`config.mk`:
```
export PLATFORM = asap7
export DESIGN_NAME = switch_endpoint
export DESIGN_NICKNAME = d
export VERILOG_FILES = /design/src/rtl/switch_endpoint.sv
export SDC_FILE = /design/constraint.sdc
export NUM_CORES = 1
export LEC_CHECK = 0
export ABC_AREA = 1
export BUFFER_PORTS_ARGS = -buffer_cell BUFx2_ASAP7_75t_R
export CAP_MARGIN = 15
export CORE_MARGIN = 2
export CORE_UTILIZATION = 59
export CORNER = TC
export DETAILED_ROUTE_END_ITERATION = 10
export PLACE_DENSITY_LB_ADDON = 0.08
export SKIP_CTS_REPAIR_TIMING = 1
export SLEW_MARGIN = 20
export SYNTH_ARGS = -nofsm -noshare
export SYNTH_HDL_FRONTEND = slang
export SYNTH_SLANG_ARGS = --single-unit
```
`constraint.sdc`:
```
# times in ps, capacitances in fF
create_clock -name clk_i -period 270 [get_ports clk_i]
set_input_delay 27 -clock clk_i [delete_from_list [all_inputs] [get_ports clk_i]]
set_output_delay 27 -clock clk_i [all_outputs]
set_load 0.5 [all_outputs]
```
`src/rtl/switch_endpoint.sv`:
```
// ==========================================================================
// switch_endpoint : TX/RX FIFO endpoint for one switch port (valid/ack)
// rev 1.0
// ==========================================================================
`default_nettype none

module switch_endpoint #(
   parameter int DW    = 4,
   parameter int AW    = 2,
   parameter int DEPTH = 4,
   parameter int CW    = 8
) (
   input  logic          clk_i,
   input  logic          rst_i,
   // local TX side
   input  logic          tx_wr,
   input  logic [AW-1:0] tx_adr,
   input  logic [DW-1:0] tx_dat,
   output logic          tx_full,
   // switch TX side
   output logic [AW-1:0] adr_i,
   output logic [DW-1:0] dat_i,
   output logic          validtx,
   input  logic          acktx,
   // switch RX side
   input  logic          validrx,
   input  logic [AW-1:0] rx_adr_i,
   input  logic [DW-1:0] rx_dat_i,
   output logic          ackrx,
   // local RX side
   input  logic          rx_rd,
   output logic [AW-1:0] rx_adr,
   output logic [DW-1:0] rx_dat,
   output logic          rx_empty,
   // status
   output logic          err_ovf,
   output logic          err_udf,
   output logic          tx_stall,
   output logic [CW-1:0] tx_cnt,
   output logic [CW-1:0] rx_cnt
);

   localparam int            PW        = $clog2(DEPTH);
   localparam int            WW        = AW + DW;
   localparam logic [PW:0]   FULL_CNT  = (PW+1)'(DEPTH);
   localparam logic [PW:0]   CNT_ONE   = (PW+1)'(1);
   localparam logic [PW-1:0] PTR_ONE   = PW'(1);
   localparam logic [CW-1:0] CW_ONE    = CW'(1);
   localparam logic [CW-1:0] STALL_MAX = '1;

   // ---------------------------------------------------------------- TX FIFO
   logic [WW-1:0] tx_mem [DEPTH];
   logic [PW-1:0] tx_wp;
   logic [PW-1:0] tx_rp;
   logic [PW:0]   tx_count;
   logic [PW:0]   tx_count_nxt;
   logic          tx_push;
   logic          tx_pop;
   logic          tx_drop;
   logic [CW-1:0] stall_tmr;

   assign tx_full = (tx_count == FULL_CNT);
   assign tx_pop  = validtx & acktx;
   // A pop in the same cycle frees the head slot, so a push at full still fits.
   assign tx_push = tx_wr & (~tx_full | tx_pop);
   assign tx_drop = tx_wr & ~tx_push;

   assign {adr_i, dat_i} = tx_mem[tx_rp];

   always_comb begin
      tx_count_nxt = tx_count;
      if (tx_push && !tx_pop)
         tx_count_nxt = tx_count + CNT_ONE;
      else if (tx_pop && !tx_push)
         tx_count_nxt = tx_count - CNT_ONE;
   end

   always_ff @(posedge clk_i) begin
      if (tx_push)
         tx_mem[tx_wp] <= {tx_adr, tx_dat};
   end

   always_ff @(posedge clk_i) begin
      if (rst_i) begin
         tx_wp     <= '0;
         tx_rp     <= '0;
         tx_count  <= '0;
         validtx   <= 1'b0;
         tx_cnt    <= '0;
         err_ovf   <= 1'b0;
         stall_tmr <= '0;
         tx_stall  <= 1'b0;
      end else begin
         if (tx_push)
            tx_wp <= tx_wp + PTR_ONE;
         if (tx_pop) begin
            tx_rp  <= tx_rp + PTR_ONE;
            tx_cnt <= tx_cnt + CW_ONE;
         end
         tx_count <= tx_count_nxt;
         validtx  <= (tx_count_nxt != '0);
         if (tx_drop)
            err_ovf <= 1'b1;
         // Timer saturates at its maximum; the flag is sticky until reset.
         if (validtx && !acktx) begin
            if (stall_tmr != STALL_MAX)
               stall_tmr <= stall_tmr + CW_ONE;
            if (stall_tmr == STALL_MAX - CW_ONE)
               tx_stall <= 1'b1;
         end else begin
            stall_tmr <= '0;
         end
      end
   end

   // ---------------------------------------------------------------- RX FIFO
   logic [WW-1:0] rx_mem [DEPTH];
   logic [PW-1:0] rx_wp;
   logic [PW-1:0] rx_rp;
   logic [PW:0]   rx_count;
   logic [PW:0]   rx_count_nxt;
   logic          rx_push;
   logic          rx_pop;

   assign rx_empty = (rx_count == '0);
   assign rx_push  = validrx & ackrx;
   assign rx_pop   = rx_rd & ~rx_empty;

   assign {rx_adr, rx_dat} = rx_mem[rx_rp];

   always_comb begin
      rx_count_nxt = rx_count;
      if (rx_push && !rx_pop)
         rx_count_nxt = rx_count + CNT_ONE;
      else if (rx_pop && !rx_push)
         rx_count_nxt = rx_count - CNT_ONE;
   end

   always_ff @(posedge clk_i) begin
      if (rx_push)
         rx_mem[rx_wp] <= {rx_adr_i, rx_dat_i};
   end

   always_ff @(posedge clk_i) begin
      if (rst_i) begin
         rx_wp    <= '0;
         rx_rp    <= '0;
         rx_count <= '0;
         ackrx    <= 1'b0;
         rx_cnt   <= '0;
         err_udf  <= 1'b0;
      end else begin
         if (rx_push) begin
            rx_wp  <= rx_wp + PTR_ONE;
            rx_cnt <= rx_cnt + CW_ONE;
         end
         if (rx_pop)
            rx_rp <= rx_rp + PTR_ONE;
         rx_count <= rx_count_nxt;
         // Ack looks at the post-edge occupancy, so an accepted word always fits.
         ackrx <= validrx & (rx_count_nxt < FULL_CNT);
         if (rx_rd && rx_empty)
            err_udf <= 1'b1;
      end
   end

endmodule

`default_nettype wire

```
==> out/metrics.yaml <==
status: "finished with violations"
violations: "setup timing"
n_antenna_cell: 0
timing.final.ws_setup_ps: -6.416
grt_pass1_vias: 3730
max_freq_mhz: 3618
cts_root_buf: "BUFx2"
ys_seq_area_frac: 0.4412
synth_top_area_frac: 0.4412
ant_nets: 0
insertion_delay_ps: 70
fp-row-count: 37
synth_top_cells_by_area: "DFFHQNx1 44%, AO21x1 12%, NAND2x1 7.8%"
fin_nets: 590
cts_buffer_depth: 2
via_per_inst: 6.318
grt_usage: 0.06163
setup_viol: 12
clock_power_share: 0.197
cap_viol_max_count: 0
dp_cells: 600
pwr-share-seq: 0.514
p_per_area_mw_per_mm2: 16930
power_uw: 1231
required_ps: 243
avgRoutedWirePerCell_um: 1.601
globalplace.congestion: 0.5402
crit_path_frequent_cell: "AO21x1"
numCtsBuffers: 9
start_kind: "register"
wl_m4_um: 104
peakVddDrop_mv: 7.888
synth_top_area_cell: "DFFHQNx1"
ys.flop_type: "DFFHQNx1"
ys_ff_latch: 95
comb_power_share: 0.289
fillers: 542
grt_max_degree: 16
p_switching_uw: 376.0
initial_core_util: 0.6125
core_um2: 102.5
hp-class: "input pin to register"
syn-cell-area_um2: 62.78
post-route-period-util: 1.024
drive_above_1_share: 0.2669
yosys_warnings: 1
dp_slack_ps: 19.25
syn_nets: 496
postRouteWirelength_um: 1042
drt_pass1_iterations: 4
dpl.hpwl_um: 757.6
cp_top_family: "flip-flops"
grt-ovfl-total: 0
synth.most_common_cell: "DFFHQNx1"
die_w_um: 14.32
drt_first_iter_violations: 108
leakage_uw: 0.06255
synth-async-reset-ratio: 0
synth_common_cells: "95 x DFFHQNx1, 85 x AO21x1, 56 x NAND2x1"
wl_m3_um: 479
min_path_cells: 4
synth_cell_types: 29
p_int_uw: 855.3
drcViolationCount: 0
die_h_um: 14.32
clk_pin_slew_ps: 44
final-hold-violation-count: 0
arrival_ps: 249
port_buffers: 52
synth_cells: 478
final_area_um2: 72.73
cp.depth: 5
critPathCaptureType: "output pin"
finalMaxSlewViolations: 0
ctsHtreeMaxLevel: 3
place_area_um2: 68.06
cts_tree: "built"
worstSetupPathType: "register to output pin"
cp_max_fo: 12
area_growth_pct: 15.84
min_period_ps: 276.4
worst_pin_slew_ps: 119.0
cp_cell_sequence: "INVx3 -> AO21x1 -> AO21x1 -> NAND2x1 -> BUFx2"
clock_skew_ps: 7.971
swShare: 0.3053
die_area_um2: 204.9
slew_headroom: 0.6282
cts.sinks: 95
via_count: 4113
wl_m2_um: 421
grt_pass1_wl_um: 1715
avgSynthCellArea_um2: 0.1313
grt_setup_unrepaired: "yes"
critPathMaxStageDelay_ps: 72
critPathBufInv: 2
fin_hold_ws_ps: 8.723
layoutNonFillerInstCount: 651
pin_count: 53
rr_worst_depth: 7
worst_path_max_delay_cell: "DFFHQNx1"
==> cell families (layout without fill, tap and decap cells) <==
kind of cell | after synthesis | after routing | synth area share
DFF | 95 | 95 | 0.4412
buffers and inverters | 71 | 170 | 0.06828
AOI/OAI and AO/OA | 140 | 140 | 0.2234
and+or+nand+nor | 164 | 164 | 0.2466
xor gates and xnor gates | 8 | 8 | 0.02044
==> final timing paths <==
| kind | slack, ps | endpoint | start |
|---|---|---|---|
| setup / recovery | -6 | rx_dat[0] | register |
| hold / removal | 9 | rx_cnt[0]$_SDFFE_PP0P_ | validrx |
| setup reg to reg | 12 | tx_mem[3][3]$_DFFE_PP_ | tx_count[1]$_SDFF_PP0_ |
| hold reg to reg | 50 | tx_mem[2][5]$_DFFE_PP_ | tx_mem[2][5]$_DFFE_PP_ |
==> placed cells by master, fill, tap and decap left out, types with 7 or more instances in the layout <==
master,netlist,routed
BUFx3,1,17
AND2x2,7,7
AO21x1,85,85
BUFx2,8,87
INVx1,52,50
OAI21x1,29,29
NOR2x1,51,51
AOI21x1,13,13
AND3x1,24,24
NAND2x1,56,56
DFFHQNx1,95,95
OA21x2,8,8
==> sequential cells by signal, indices dropped and copies added, names as in the netlist, named ones only <==
register / flops
ackrx: 1
err_ovf: 1
err_udf: 1
rx_cnt: 8
rx_count: 3
rx_mem: 24
rx_rp: 2
rx_wp: 2
stall_tmr: 8
tx_cnt: 8
tx_count: 3
tx_mem: 24
tx_rp: 2
tx_stall: 1
tx_wp: 2
validtx: 1
==> routing by layer <==
| layer | part of all wire | GRT usage | vias up |
|---|---|---|---|
| M6 | 0 | 0 | 0 |
| M4 | 0.10 | 0.03067 | 37 |
| M3 | 0.46 | 0.1130 | 166 |
| M2 | 0.40 | 0.1364 | 2167 |
| M7 | 0 | 0 | - |
| M5 | 0.035 | 0.02266 | 0 |
| M1 | - | - | 1743 |
==> area by class of cell <==
class | count | area, um^2 | share of cell area
timing repair buffer | 99 | 7.829 | 0.1077
tap | 74 | 2.158 | 0.02967
inverter | 55 | 2.508 | 0.03448
clock buffer | 13 | 1.487 | 0.02045
multi-input combinational | 312 | 30.79 | 0.4234
sequential | 95 | 27.70 | 0.3809
clock inverter | 3 | 0.2479 | 0.003408
==> per-stage QoR <==
step           setup TNS [ps]    util
6_report               -53.23  0.7095
5_1_grt                -233.7  0.7095
4_1_cts                -230.8  0.6809
3_5_place_dp                0  0.6640
3_3_place_gp                0  0.6640
2_1_floorplan               0       -
==> power groups by stage <==
stage | combinational (uW) | sequential (uW) | clock [uW]
after floorplan | 264 | 649 | 0
after global placement | 334 | 651 | 0
after detailed placement | 338 | 653 | 0
after CTS | 339 | 632 | 245
after global routing | 377 | 639 | 257
final | 356 | 633 | 243
==> worst register-to-register path: cells and delay by family, from the launching register on <==
family,cells,stage delay [ps]
and+or+nand+nor,5,127
DFF,1,72
AOI/OAI and AO/OA,2,44
(Power assumes the default switching activity.)
